**src/rtl/multi_prescaler.sv**
```systemverilog
// Multi-channel runtime-programmable clock divider; ratio updates land on period boundaries.
// Define PRESCALER_STEP_EN to add a push-button single-period step input for channel 0.
module multi_prescaler #(
    parameter int unsigned CHANNELS      = 2,
    parameter int unsigned WIDTH         = 16,
    parameter int unsigned DEFAULT_RATIO = 2,
    localparam int unsigned SEL_W        = (CHANNELS > 1) ? $clog2(CHANNELS) : 1
) (
    input  logic                quick_clock,
    input  logic                n_reset,
`ifdef PRESCALER_STEP_EN
    input  logic                step,
`endif
    input  logic [CHANNELS-1:0] enable,
    input  logic                ratio_wr,
    input  logic [SEL_W-1:0]    ratio_sel,
    input  logic [WIDTH-1:0]    ratio_data,
    output logic [CHANNELS-1:0] pending,
    output logic [CHANNELS-1:0] slow_clock,
    output logic [CHANNELS-1:0] tick
);

    logic [WIDTH-1:0]    wr_ratio;
    logic [CHANNELS-1:0] run;
    logic [CHANNELS-1:0] wrap;

    // Ratios below 2 cannot produce both a low and a high phase.
    assign wr_ratio = (ratio_data < WIDTH'(2)) ? WIDTH'(2) : ratio_data;

`ifdef PRESCALER_STEP_EN
    logic [2:0] step_sync_q, step_sync_d;
    logic       step_active_q, step_active_d;
    logic       step_edge;

    always_comb begin
        step_sync_d   = {step_sync_q[1:0], step};
        step_edge     = step_sync_q[1] & ~step_sync_q[2];
        step_active_d = step_active_q;
        if (enable[0]) begin
            step_active_d = 1'b0;
        end else if (step_active_q) begin
            if (wrap[0]) begin
                step_active_d = 1'b0;
            end
        end else if (step_edge) begin
            step_active_d = 1'b1;
        end
    end

    always_ff @(posedge quick_clock or negedge n_reset) begin
        if (!n_reset) begin
            step_sync_q   <= 3'b000;
            step_active_q <= 1'b0;
        end else begin
            step_sync_q   <= step_sync_d;
            step_active_q <= step_active_d;
        end
    end

    assign run = enable | CHANNELS'(step_active_q);
`else
    assign run = enable;
`endif

    for (genvar c = 0; c < CHANNELS; c++) begin : g_ch
        logic [WIDTH-1:0] ratio_q, ratio_d;
        logic [WIDTH-1:0] pend_ratio_q, pend_ratio_d;
        logic [WIDTH-1:0] cnt_q, cnt_d;
        logic             pending_q, pending_d;
        logic             slow_q, slow_d;
        logic             tick_q, tick_d;
        logic             wr_hit;

        // Out-of-range selects never match any channel index.
        assign wr_hit  = ratio_wr && (32'(ratio_sel) == c);
        assign wrap[c] = run[c] && (cnt_q == ratio_q - WIDTH'(1));

        always_comb begin
            ratio_d      = ratio_q;
            pend_ratio_d = pend_ratio_q;
            cnt_d        = cnt_q;
            pending_d    = pending_q;
            slow_d       = slow_q;
            tick_d       = 1'b0;
            if (run[c]) begin
                if (wrap[c]) begin
                    cnt_d = '0;
                    if (pending_q) begin
                        ratio_d   = pend_ratio_q;
                        pending_d = 1'b0;
                    end
                end else begin
                    cnt_d = cnt_q + WIDTH'(1);
                end
                slow_d = (cnt_d >= (ratio_d >> 1));
                tick_d = (cnt_d == (ratio_d >> 1));
            end else if (pending_q) begin
                ratio_d   = pend_ratio_q;
                cnt_d     = '0;
                slow_d    = 1'b0;
                pending_d = 1'b0;
            end
            // A write coinciding with an apply becomes the next pending value.
            if (wr_hit) begin
                pend_ratio_d = wr_ratio;
                pending_d    = 1'b1;
            end
        end

        always_ff @(posedge quick_clock or negedge n_reset) begin
            if (!n_reset) begin
                ratio_q      <= WIDTH'(DEFAULT_RATIO);
                pend_ratio_q <= WIDTH'(DEFAULT_RATIO);
                cnt_q        <= '0;
                pending_q    <= 1'b0;
                slow_q       <= 1'b0;
                tick_q       <= 1'b0;
            end else begin
                ratio_q      <= ratio_d;
                pend_ratio_q <= pend_ratio_d;
                cnt_q        <= cnt_d;
                pending_q    <= pending_d;
                slow_q       <= slow_d;
                tick_q       <= tick_d;
            end
        end

        assign pending[c]    = pending_q;
        assign slow_clock[c] = slow_q;
        assign tick[c]       = tick_q;

        a_tick_high: assert property (@(posedge quick_clock) disable iff (!n_reset)
            tick_q |-> slow_q);
        a_cnt_range: assert property (@(posedge quick_clock) disable iff (!n_reset)
            cnt_q < ratio_q);
        a_ratio_min: assert property (@(posedge quick_clock) disable iff (!n_reset)
            ratio_q >= WIDTH'(2));
    end

endmodule

```
**config.mk**
```make
export PLATFORM = asap7
export DESIGN_NAME = multi_prescaler
export DESIGN_NICKNAME = d
export VERILOG_FILES = /design/src/rtl/multi_prescaler.sv
export SDC_FILE = /design/constraint.sdc
export NUM_CORES = 1
export LEC_CHECK = 0
export BUFFER_PORTS_ARGS = -buffer_cell BUFx2_ASAP7_75t_R
export CORE_ASPECT_RATIO = 1.2
export CORE_MARGIN = 2.5
export CORE_UTILIZATION = 35
export CORNER = BC
export DETAILED_ROUTE_END_ITERATION = 12
export GPL_TIMING_DRIVEN = 0
export MAX_ROUTING_LAYER = M5
export PLACE_DENSITY_LB_ADDON = 0.12
export SLEW_MARGIN = 20
export SYNTH_ARGS = -nofsm -noshare
export SYNTH_HDL_FRONTEND = slang
export SYNTH_SLANG_ARGS = --single-unit
```
**constraint.sdc**
```tcl
# times in ps, capacitances in fF
create_clock -name quick_clock -period 370 [get_ports quick_clock]
set_input_delay 18.5 -clock quick_clock [delete_from_list [all_inputs] [get_ports quick_clock]]
set_output_delay 18.5 -clock quick_clock [all_outputs]
set_load 1 [all_outputs]
```
# Word level (Yosys, flattened, before mapping)
# Index checks and enable logic that the tools add are counted.
# totals
wordCells	65
out_inout_bits	6
input_bits	22
register_bits	102
# op_classes
eq_ne	8
mux	29
reduce_logical	6
n_bitwise	1
order_cmp	3
n_addsub	4
# op_table
cell	n
16-bit two-way mux	17
16-bit by 1-bit adder with 16-bit output, second input constant	2
16-bit by 15-bit == test with 1-bit output	2
16-bit == test	2
16-bit by 15-bit greater-or-equal comparator with 1-bit output	2
16-bit by 1-bit subtractor with 16-bit output, second input constant	2
16-bit by 2-bit < comparator with 1-bit output, second input constant	1
1-bit two-way mux	12
3-bit by 1-bit != test with 1-bit output, second input constant	2
1-bit logical AND	4
2-bit by 1-bit != test with 1-bit output, second input constant	2
2-bit nonzero test	2
1-bit NOT	1

# Depth between registers and ports, before layout
# Gate-level depths: netlist of run 1.
# logic_depth
word_depth	7
depth_mapped	14
depth_no_buf	11

# Worst setup path after synthesis of run 1
# OpenSTA, ideal clock, no wires.
# synth_path
path_kind	flip-flop to flip-flop
startpoint	register g_ch[0].cnt_q[4]
endpoint	register g_ch[0].tick_q
setup_ps	14.9
n_path_buf	1
path_slack_ps	29.0
arrival_ps	326.1
period_less_slack_ps	341.0
required_ps	355.1
stages_incl_launch_ff	12
path_cell_list	DFFASRHQNx1 OR5x1 OR5x1 BUFx3 OR4x1 XNOR2x1 XNOR2x1 AND4x1 AO21x1 AND4x1 AND4x1 AND5x2
# synth_between
elab_chain_cells	6
word_cells_on_any_way	9
classes_between	add/sub: 1; eq/ne: 2; mux: 5; reduce/logical: 1
# synth_lines
item	line	rtl
start, declared	68	logic [WIDTH-1:0] cnt_q, cnt_d;
start signal, assigned	121	cnt_q <= cnt_d;
parallel branches: the longest is 4 deep, another holds 16-bit by 1-bit adder with 16-bit output	n/a	
16-bit by 15-bit == test with 1-bit output (*)	96	tick_d = (cnt_d == (ratio_d >> 1));
1-bit two-way mux (*)	85	if (run[c]) begin
named net g_ch[0].tick_d	71	logic tick_q, tick_d;
end signal, assigned	124	tick_q <= tick_d;
end, declared	71	
# Mark *: on every way through the listed nets, which the timed path passes. The select of a mux whose other input is x is not followed.
# A chain may end at the register's enable or synchronous reset.

# Worst setup path in the final report of run 1
# layout_path
startpoint	register g_ch[0].cnt_q[1]
endpoint	register g_ch[0].tick_q
# The elaborated chain is that of the path after synthesis.

==> out/results.md, run 1 <==
• **outcome** finished, final reports clean
• **asr flop ratio synth** 100%
• **setup clock skew after layout** 6.24 ps
• **standard-cell row count** 73
• **clock transition at the register clock pins on the worst setup and hold paths after CTS** 30 ps
• **setup violators final** 0
• **Placed Instance Area** 130 um^2
• **routed length on M2** 1140 um
• **via count of the first global-routing pass** 8145
• **synthesized instance count** 884
• **Worst path top cell family by delay** simple AND/OR/NAND/NOR gates
• **Main synth FF type** DFFASRHQNx1
• **post-synth cell types** 47
• **detailed-route DRC error count** 0
• **post-route minimum period** 365 ps
• **via count normalized by instance count** 7.19
• **sequential cell fraction of total power** 31.7%
• **clock root buffer** BUFx4
• **Synth Cell Area** 119 um^2
• **startpoint of the worst-slack reg-to-reg timing path** g_ch[0].cnt_q[1]$_DFFE_PN0P_
• **overall routed net length** 3220 um
• **antenna cell count** 0
• **DR WL M4** 118 um
• **TritonCTS clock tree** done
• **cell-internal power** 0.000822 W
• **slowest cell delay on critical path** 42 ps
• **destination of the worst hold path** g_ch[1].pend_ratio_q[8]$_DFFE_PN0P_
• **cells traversed along the worst timing path** BUFx3 > OR5x1 > OR5x1 > BUFx3 > OR4x1 > XNOR2x1 > XNOR2x1 > AND4x1 > AO21x1 > AND4x1 > AND4x1 > AND5x2
• **fill cell instance count of the final layout** 1768
• **clock latency of the later-clocked register in the worst-skew pair** 57 ps
• **Avg WL per Cell** 2.56 um
• **syn avg cell area** 0.134 um^2
• **Crit Reg-Reg Endpoint** g_ch[0].tick_q$_DFF_PN0_
• **total number of nets in the final design** 1129
• **GRT Residual Overflow** 0
• **cell with the largest stage delay on the worst path** DFFASRHQNx1
• **transition time at the pin with the least slew margin** 86.6 ps
• **buffer and inverter count on the worst path** 2
• **Hold Crit Start** ratio_wr
• **critical path capture point type** flop
• **power density over cell area** 10100 nW/um^2
• **final critical-path share of the clock period** 98.6%
• **required time reported for the critical path endpoint** 410 ps
• **share of Yosys cell area claimed by the top area cell type** 32.6%
• **switching power summed over all nets** 0.000581 W
• **launching element of the worst setup path** g_ch[0].cnt_q[1]$_DFFE_PN0P_
• **placed wire-length estimate after detailed placement** 2450 um
• **core area** 330 um^2
• **Min-Delay Path Depth** 4
• **starting density of the core** 36.0%
• **input/output buffers** 27
• **reported max-cap violation count** 0
• **type of the worst min-delay path** input port to flop
• **area added between synthesis and finish** 17.0%
• **All-Layer GR Usage** 9.13%
• **Static Leak** 77.2 nW
• **overall die width** 21.8 um
• **fmax** 2740 MHz
• **nature of the critical path startpoint** flop
• **largest net degree at the start of global routing** 47
• **Design Area, Final** 139 um^2
• **DRT iter0 DRCs** 155
• **share of synthesized area occupied by flip-flops and latches** 32.6%
• **gpl congestion** 0.629
• **critical path arrival** 405 ps
• **die footprint** 549 um^2
• **deepest clock path buffer count** 2
• **cell taking the most area after synthesis** DFFASRHQNx1
• **count of antenna-violating nets left after detailed routing** 0
• **post-synthesis sequential element count** 102
• **Setup CP Type** flop to flop
• **global-route wire length before repair** 4840 um
• **chip height** 25.2 um
• **Gate power share** 50.4%
• **Top cell by count, worst path** AND4x1
• **setup TNS after final layout** 0 ps
• **H-tree lvl count** 3
• **largest cells by area after synthesis** DFFASRHQNx1 (33%), AO21x1 (7.9%), XNOR2x2 (5.8%)
• **Switching Share** 41.4%
• **dominant cell by count in the synthesized netlist** AO21x1
• **highest fanout seen on the critical path** 8
• **most instantiated cells after synthesis** AO21x1 (107), DFFASRHQNx1 (102), INVx1 (70)
• **total CTS buffers** 9
• **first drt pass iteration count** 3
• **M3 WL post-DR** 1890 um
• **Worst IR Drop VDD** 0.00202 V
• **worst rel slew slack** 72.9%
• **worst reg2reg setup slack** 5 ps
• **sink count of the clock tree** 102
• **Synthesis Warnings** 1
• **R2R cell count** 12
• **# IOs** 28
• **layout cell share with drive strength beyond 1** 34.7%
• **fraction of power consumed by the clock network** 17.9%
• **unrepaired setup endpoints after global routing** no
• **number of max-slew violations in the final report** 0
• **Hold Vio Cnt, Final** 0
• **Via Count** 9044
flip-flops by register name (all words and copies together), names as in the netlist:
register           cells
g_ch.pending_q         2
g_ch.slow_q            2
g_ch.pend_ratio_q     32
g_ch.cnt_q            32
g_ch.ratio_q          32
g_ch.tick_q            2
power groups by stage:
| stage | Sequential [W] | Clock, W | Combinational [W] |
|---|---|---|---|
| final | 0.000445 | 0.000251 | 0.000707 |
| after global routing | 0.000449 | 0.000267 | 0.000738 |
| after CTS | 0.000449 | 0.000256 | 0.000679 |
| after detailed placement | 0.000461 | 0 | 0.000656 |
| after global placement | 0.000463 | 0 | 0.000652 |
| after floorplan | 0.000451 | 0 | 0.000574 |
per-stage QoR:
stage	util [%]	power [W]	hold slack, ps	instances	setup WS (ps)
CTS	41.2	0.00138	0.351	1229	3.87
global route	42.1	0.00145	0.406	1258	0.102
floorplan	-	0.00103	-7.29	985	29.0
finish	42.1	0.00140	1.58	1258	5.25
global placement	39.2	0.00111	36.1	1158	-6.83
detailed placement	39.4	0.00112	24.4	1160	-3.97
logic make-up (layout without fill, tap and decap cells):
family	count (synthesis)	after routing	share of synthesized area [%]
and+or+nand+nor	307	307	26.3
AOI/OAI and AO/OA	263	263	23.7
buffers and inverters	138	265	7.55
DFF	102	102	32.6
xor gates and xnor gates	67	67	9.12
adders and majority gates	6	6	0.664
other	1	102	0.0369
layout make-up:
class                           instances  area [um^2]  share of cell area (%)
Buffer                                 67         6.02                    4.34
Clock buffer                            9        0.919                   0.662
Timing Repair Buffer                  112         9.17                    6.61
Tie cell                              102         4.46                    3.21
Multi-Input combinational cell        643         71.0                    51.2
Inverter                               70         3.06                    2.21
Sequential cell                       102         38.7                    27.9
Clock inverter                          7         1.18                   0.851
Tap cell                              146         4.26                    3.07
timing repair:
action                     in CTS  in global routing
setup buffers                   3                 27
gates cloned                    0                  0
hold endpoints to repair       71                  3
setup endpoints to repair       3                  8
resized for setup               3                  6
pin swaps                       0                  8
hold buffers                   50                  3
tightest hold or removal path: cells and delay by family:
kind	cells	cell delay (ps)
compound gates	1	16
buf+inv	2	26
simple gates	1	12
placed cells by master (no fill, tap or decap), types with 32 or more instances in the layout:
| cell | Yosys | routed |
|---|---|---|
| DFFASRHQNx1 | 102 | 102 |
| NAND2x1 | 47 | 47 |
| XNOR2x2 | 43 | 43 |
| AO21x1 | 107 | 107 |
| BUFx2 | 44 | 122 |
| NOR2x1 | 51 | 51 |
| INVx1 | 70 | 70 |
| OA21x2 | 43 | 43 |
| AND3x1 | 55 | 55 |
| TIEHIx1 | 1 | 102 |
| BUFx3 | 11 | 38 |
| AND2x2 | 33 | 32 |
metal layers:
metal / global-route usage, % / share of wire (%)
M3: 17.2 / 59
M7: - / 0
M6: - / 0
M2: 13.5 / 35
M4: 0.906 / 3.7
M5: 1.65 / 2.2
worst max-delay path by stage:
stage | slack (ps) | end | depth (start not counted)
2_1_floorplan | 29 | g_ch[0].tick_q$_DFF_PN0_ | 11
6_report | 5 | g_ch[0].tick_q$_DFF_PN0_ | 12
4_1_cts | 4 | g_ch[1].slow_q$_DFFE_PN0P_ | 13
3_3_place_gp | -7 | g_ch[0].ratio_q[1]$_DFF_PN1_ | 11
5_1_grt | 0.1 | g_ch[0].tick_q$_DFF_PN0_ | 12
3_5_place_dp | -4 | g_ch[0].ratio_q[1]$_DFF_PN1_ | 11
(Power assumes the default switching activity.)
==> inputs of run 2 (changes only) <==
GPL_ROUTABILITY_DRIVEN = 0   (was not set)
PLACE_DENSITY_LB_ADDON = 0.1   (was 0.12)
RECOVER_POWER = 25   (was not set)
==> run 2 against run 1 <==
Compared with the run above: power is 3.6% lower; setup slack better by 0.87 ps; sequential share of layout area up 0.80 points; clock skew shrank 1.3 ps; cell count is 2.5% lower; utilization fell by 1.2 points; hold slack improved by 1.4 ps; flip-flop and latch count stayed put; global-route usage down 0.080 points.
==> out/results.md, run 2 (synthesis results as in run 1) <==
• **transition time at the pin with the least slew margin** 170 ps, +83.8 ps
• **clock transition at the register clock pins on the worst setup and hold paths after CTS** 24 ps, -5 ps
• **Placed Instance Area** 130 um^2, unchanged
• **worst reg2reg setup slack** 6 ps, about the same
• **Setup CP Type** flop to flop
• **detailed-route DRC error count** 0, unchanged
• **Design Area, Final** 135 um^2, -2.8%
• **critical path capture point type** flop
• **outcome** finished, final reports clean
• **number of max-slew violations in the final report** 0, unchanged
• **global-route wire length before repair** 4760 um, -1.6%
• **Avg WL per Cell** 2.64 um, +3.4%
• **Switching Share** 41.1%, -0.28 points
• **clock latency of the later-clocked register in the worst-skew pair** 53 ps, -4 ps
• **chip height** 25.2 um, unchanged
• **top library cells by usage in the layout, fill and taps aside** BUFx2 (115), AO21x1 (107), DFFASRHQNx1 (102), TIEHIx1 (102), INVx1 (70)
• **final critical-path share of the clock period** 98.3%, -0.24 points
• **total CTS buffers** 9, unchanged
• **clock root buffer** BUFx4
• **Worst IR Drop VDD** 0.00217 V, +7.6%
• **DRT iter0 DRCs** 219, +41%
• **Hold Vio Cnt, Final** 0, unchanged
• **overall routed net length** 3240 um, +0.75%
• **required time reported for the critical path endpoint** 408 ps, -2 ps
• **switching power summed over all nets** 0.000557 W, -4.2%
• **setup violators final** 0, unchanged
• **placed wire-length estimate after detailed placement** 2490 um, +1.8%
• **area added between synthesis and finish** 13.7%
• **post-route minimum period** 364 ps, -0.871 ps
• **Worst path top cell family by delay** simple AND/OR/NAND/NOR gates
• **Static Leak** 73.5 nW, -4.8%
• **deepest clock path buffer count** 2, unchanged
• **sink count of the clock tree** 102, unchanged
• **via count of the first global-routing pass** 8100, -0.55%
• **reported max-cap violation count** 0, unchanged
• **Gate power share** 50.2%, -0.2 points
• **most common cell after layout, fill and taps aside** BUFx2
• **count of antenna-violating nets left after detailed routing** 0, unchanged
• **All-Layer GR Usage** 9.05%, -0.080 points
• **cell-internal power** 0.000797 W, -3.1%
• **Top Registers** g_ch.cnt_q: 32 flops, g_ch.pend_ratio_q: 32 flops, g_ch.ratio_q: 32 flops
• **unrepaired setup endpoints after global routing** no
• **setup clock skew after layout** 4.93 ps, -1.30 ps
• **antenna cell count** 0, unchanged
• **Top cell by count, worst path** BUFx2
• **first drt pass iteration count** 4, +1
• **via count normalized by instance count** 7.32, +1.8%
• **worst rel slew slack** 46.8%, -26 points
• **sequential cell fraction of total power** 33.1%, +1.4 points
• **largest net degree at the start of global routing** 42, -11%
• **total number of nets in the final design** 1098, -2.7%
• **cells traversed along the worst timing path** BUFx4f > AND4x2 > AND4x1 > XNOR2x2 > AO221x1 > OR5x1 > BUFx3 > BUFx2 > AO21x1 > BUFx2 > NAND2x1 > OA21x2
• **Via Count** 8977, -0.74%
• **highest fanout seen on the critical path** 10, +2
• **overall die width** 21.8 um, unchanged
• **fraction of power consumed by the clock network** 16.8%, -1.1 points
• **cell with the largest stage delay on the worst path** DFFASRHQNx1
• **starting density of the core** 36.0%, unchanged
• **slowest cell delay on critical path** 48 ps, +6 ps
• **power density over cell area** 10000 nW/um^2, -0.80%
• **die footprint** 549 um^2, unchanged
• **nature of the critical path startpoint** flop
• **TritonCTS clock tree** done
• **setup TNS after final layout** 0 ps, unchanged
• **# IOs** 28, unchanged
• **input/output buffers** 27, unchanged
• **buffer and inverter count on the worst path** 4, +2
• **core area** 330 um^2, unchanged
• **critical path arrival** 402 ps, -3 ps
• **fmax** 2750 MHz, +0.24%
• **layout cell share with drive strength beyond 1** 32.8%, -1.9 points
• **GRT Residual Overflow** 0, unchanged
• **type of the worst min-delay path** input port to flop
• **standard-cell row count** 73, unchanged
• **H-tree lvl count** 3, unchanged
## run 2: changes by cell type in the layout (fill, tap and decap cells not counted), moves of 2 or more
cell,delta
INVx3,+3
BUFx3,-17
CKINVDCx6p67,-2
BUFx2,-7
BUFx16f,-2
INVx5,-3
BUFx6f,-5
## run 2: metrics by stage
step                      power [W]  hold slack, ps  setup WS, ps  std cells  utilization, %
after floorplan             0.00103           -7.29          29.0        985               -
after global placement      0.00111            36.3          3.97       1158            39.2
after detailed placement    0.00112            27.6          5.15       1160            39.4
after CTS                   0.00135           0.941          2.10       1217            40.8
after global routing        0.00140          0.0324         0.357       1226            40.9
final                       0.00135            2.97          6.12       1226            40.9
## run 2: final timing paths
path	startpoint	to	cells past startpoint
worst min register to register	g_ch[0].cnt_q[8]$_DFFE_PN0P_	g_ch[0].cnt_q[8]$_DFFE_PN0P_	1
max in group asynchronous	n_reset	g_ch[0].ratio_q[9]$_DFF_PN0_	5
worst min-delay path	ratio_data[2]	g_ch[1].pend_ratio_q[2]$_DFFE_PN0P_	4
worst max register to register	g_ch[0].ratio_q[5]$_DFF_PN0_	g_ch[0].ratio_q[1]$_DFF_PN1_	12
min in group asynchronous	n_reset	g_ch[0].ratio_q[1]$_DFF_PN1_	5
worst max-delay path	g_ch[0].ratio_q[5]$_DFF_PN0_	g_ch[0].ratio_q[1]$_DFF_PN1_	12
## run 2: power groups by stage
| stage | combinational, W | sequential, W | clock (W) |
|---|---|---|---|
| 4_1_cts | 0.000670 | 0.000451 | 0.000230 |
| 6_report | 0.000679 | 0.000447 | 0.000227 |
| 2_1_floorplan | 0.000574 | 0.000451 | 0 |
| 5_1_grt | 0.000707 | 0.000452 | 0.000244 |
| 3_3_place_gp | 0.000651 | 0.000464 | 0 |
| 3_5_place_dp | 0.000656 | 0.000462 | 0 |
## run 2: what timing repair did
| item | 4_1_cts | 5_1_grt |
|---|---|---|
| gates resized for setup | 0 | 2 |
| setup buffers | 1 | 9 |
| hold buffers | 41 | 0 |
| pin swaps | 0 | 2 |
| endpoints found under the setup margin | 2 | 4 |
| endpoints found under the hold margin | 63 | 0 |
## run 2: per-layer routing
layer / up-vias / routed length [um] / global-route usage [%]
M3: 288 / 1920 / 17.4
M1: 3392 / - / -
M5: 0 / 82 / 1.64
M2: 5255 / 1110 / 13.0
M7: - / 0 / -
M6: 0 / 0 / -
M4: 42 / 124 / 0.955
## run 2: layout make-up
class                           instances  area, um^2
Sequential cell                       102        38.7
Inverter                               70        3.06
Clock inverter                          5       0.627
Fill cell                            1760         195
Tap cell                              146        4.26
Clock buffer                           10       0.991
Multi-Input combinational cell        643        71.0
Timing Repair Buffer                   80        5.98
Buffer                                 68        5.89
Tie cell                              102        4.46
## run 2: worst reg2reg max path, stage delays in order, from the launching register on
cell         delay (ps)
DFFASRHQNx1          48
BUFx4f               22
AND4x2               35
AND4x1               25
XNOR2x2              27
AO221x1              23
OR5x1                43
BUFx3                27
BUFx2                30
AO21x1               20
BUFx2                23
NAND2x1              12
OA21x2               17
==> inputs of run 3 (changes only) <==
--- a/config.mk
+++ b/config.mk
@@ -11,4 +11,5 @@
 export CORE_UTILIZATION = 35
 export CORNER = BC
+export CTS_BUF_LIST = BUFx16f_ASAP7_75t_R
 export DETAILED_ROUTE_END_ITERATION = 12
 export GPL_ROUTABILITY_DRIVEN = 0
--- a/constraint.sdc
+++ b/constraint.sdc
@@ -3,3 +3,3 @@
 set_input_delay 18.5 -clock quick_clock [delete_from_list [all_inputs] [get_ports quick_clock]]
 set_output_delay 18.5 -clock quick_clock [all_outputs]
-set_load 1 [all_outputs]
+set_load 5 [all_outputs]
==> run 3 against run 2 <==
Compared with the run above: critical path depth did not move; die area did not move; first-iteration DRC count fell by 11%.
==> out/results.md, run 3 (synthesis results as in run 1) <==
• **setup violators final** 0, unchanged
• **Hold Crit Start** ratio_data[3]
• **required time reported for the critical path endpoint** 396 ps, -12 ps
• **Hold Vio Cnt, Final** 0, unchanged
• **global-route wire length before repair** 4660 um, -2.2%
• **All-Layer GR Usage** 8.81%, -0.25 points
• **highest fanout seen on the critical path** 9, -1
• **setup TNS after final layout** 0 ps, unchanged
• **input/output buffers** 27, unchanged
• **post-route minimum period** 363 ps, -1.13 ps
• **chip height** 25.2 um, unchanged
• **fin util** 41.0%, +0.080 points
• **area added between synthesis and finish** 14.0%
• **total CTS buffers** 9, unchanged
• **fmax** 2760 MHz, +0.31%
• **worst slack at placement** 5.15 ps, unchanged
• **clock root buffer** BUFx16f
• **deepest clock path buffer count** 2, unchanged
• **layout cell share with drive strength beyond 1** 31.1%, -1.7 points
• **power density over cell area** 11400 nW/um^2, +13%
• **outcome** finished, final reports clean
• **starting density of the core** 36.0%, unchanged
• **Min-Delay Path Depth** 3, -1
• **core area** 330 um^2, unchanged
• **transition time at the pin with the least slew margin** 169 ps, -1.20 ps
• **worst reg2reg setup slack** 7 ps, about the same
• **number of max-slew violations in the final report** 0, unchanged
• **nature of the critical path startpoint** flop
• **Crit Reg-Reg Endpoint** g_ch[0].slow_q$_DFFE_PN0P_
• **# IOs** 28, unchanged
• **count of antenna-violating nets left after detailed routing** 0, unchanged
• **R2R cell count** 12, unchanged
• **most common cell after layout, fill and taps aside** AO21x1
• **total number of nets in the final design** 1075, -2.1%
• **Worst IR Drop VDD** 0.00402 V, +85%
• **via count normalized by instance count** 7.32, about the same
• **worst rel slew slack** 47.1%, +0.37 points
• **Power, Total** 0.00154 W, +14%
• **setup clock skew after layout** 5.13 ps, +0.193 ps
• **top library cells by usage in the layout, fill and taps aside** AO21x1 (107), DFFASRHQNx1 (102), TIEHIx1 (102)
• **cells traversed along the worst timing path** BUFx4f > AND5x2 > AO211x2 > AND4x1 > OA211x2 > AND5x2 > AND3x2 > AO22x1 > AO21x2 > AND5x2 > AO21x1 > AO221x2
• **first drt pass iteration count** 4, unchanged
• **Setup CP Type** flop to flop
• **setup slack of the critical path after layout** 7.26 ps, +1.13 ps
• **TritonCTS clock tree** done
• **unrepaired setup endpoints after global routing** no
• **overall routed net length** 3140 um, -3.0%
• **overall die width** 21.8 um, unchanged
• **startpoint of the worst-slack reg-to-reg timing path** g_ch[0].ratio_q[2]$_DFF_PN0_
• **cell with the largest stage delay on the worst path** DFFASRHQNx1
• **clock latency of the later-clocked register in the worst-skew pair** 43 ps, -10 ps
• **final critical-path share of the clock period** 98.0%, -0.31 points
• **routed length on M2** 1090 um, -2.2%
• **fill cell instance count of the final layout** 1730, -1.7%
• **detailed-route DRC error count** 0, unchanged
• **DRT iter0 DRCs** 196, -11%
• **H-tree lvl count** 3, unchanged
• **Top cell by count, worst path** AND5x2
• **Static Leak** 74.7 nW, +1.7%
• **via count of the first global-routing pass** 7989, -1.4%
• **DR WL M4** 121 um, -2.4%
• **antenna cell count** 0, unchanged
• **clock transition at the register clock pins on the worst setup and hold paths after CTS** 12 ps, -12 ps
• **M3 WL post-DR** 1860 um, -3.1%
• **destination of the worst hold path** g_ch[1].pend_ratio_q[3]$_DFFE_PN0P_
• **standard-cell row count** 73, unchanged
• **Via Count** 8807, -1.9%
• **placed wire-length estimate after detailed placement** 2490 um, unchanged
• **critical path capture point type** flop
• **type of the worst min-delay path** input port to flop
• **highest metal layer with signal wires** M5
• **Avg WL per Cell** 2.61 um, -1.2%
• **slowest cell delay on critical path** 41 ps, -7 ps
• **GRT Residual Overflow** 0, unchanged
• **sink count of the clock tree** 102, unchanged
• **die footprint** 549 um^2, unchanged
• **critical path arrival** 388 ps, -13 ps
• **Top Registers** g_ch.cnt_q: 32 flops, g_ch.pend_ratio_q: 32 flops, g_ch.ratio_q: 32 flops
• **reported max-cap violation count** 0, unchanged
• **largest net degree at the start of global routing** 42, unchanged
## run 3: critical path, delay by kind of cell (launching register included)
kind                   cells  cell delay [ps]
AND/OR/NAND/NOR            5              158
flip-flops                 1               41
AO/OA/AOI/OAI              6              121
buffers and inverters      1               19
## run 3: layer usage
| metal | vias to the layer above | GRT usage, % |
|---|---|---|
| M1 | 3346 | - |
| M2 | 5135 | 12.7 |
| M3 | 284 | 16.9 |
| M4 | 42 | 1.05 |
| M5 | 0 | 1.45 |
| M6 | 0 | - |
| M7 | - | - |
## run 3: area by class of cell
class,instances,area [um^2],share of cell area [%]
Clock buffer,9,2.89,2.14
Buffer,68,5.89,4.36
Sequential cell,102,38.7,28.6
Multi-Input combinational cell,643,71.0,52.5
Timing Repair Buffer,57,4.32,3.19
Tie cell,102,4.46,3.30
Tap cell,146,4.26,3.15
Inverter,70,3.06,2.26
Clock inverter,6,0.671,0.496
## run 3: worst max path at each step
stage                                   endpoint  cells past startpoint                    startpoint  slack, ps
finish                g_ch[0].slow_q$_DFFE_PN0P_                     12  g_ch[0].ratio_q[2]$_DFF_PN0_          7
global placement    g_ch[0].ratio_q[1]$_DFF_PN1_                     11  g_ch[0].ratio_q[3]$_DFF_PN0_          4
CTS                     g_ch[0].tick_q$_DFF_PN0_                     11  g_ch[0].cnt_q[4]$_DFFE_PN0P_          3
detailed placement  g_ch[0].ratio_q[1]$_DFF_PN1_                     11  g_ch[0].ratio_q[3]$_DFF_PN0_          5
global route            g_ch[0].tick_q$_DFF_PN0_                     12  g_ch[0].cnt_q[1]$_DFFE_PN0P_        0.7
floorplan               g_ch[0].tick_q$_DFF_PN0_                     11  g_ch[0].cnt_q[4]$_DFFE_PN0P_         29
## run 3: per-stage QoR
step | hold slack [ps] | cell area, um^2 | std cells
2_1_floorplan | -7.29 | 123 | 985
3_3_place_gp | 36.3 | 129 | 1158
3_5_place_dp | 27.6 | 130 | 1160
4_1_cts | 3.25 | 135 | 1193
5_1_grt | 4.62 | 135 | 1203
6_report | 4.70 | 135 | 1203
## run 3: power by group
part	leakage [nW]	internal (W)	switching [W]
Clock	3.26	0.000229	0.000181
Sequential	11.5	0.000395	0.0000559
Combinational	60.0	0.000332	0.000343
## run 3: what timing repair did
action | CTS | global route
hold buffers | 17 | 0
setup buffers | 1 | 10
hold endpoints to repair | 55 | 0
resized for setup | 0 | 1
endpoints found under the setup margin | 2 | 4
pin swaps | 0 | 2
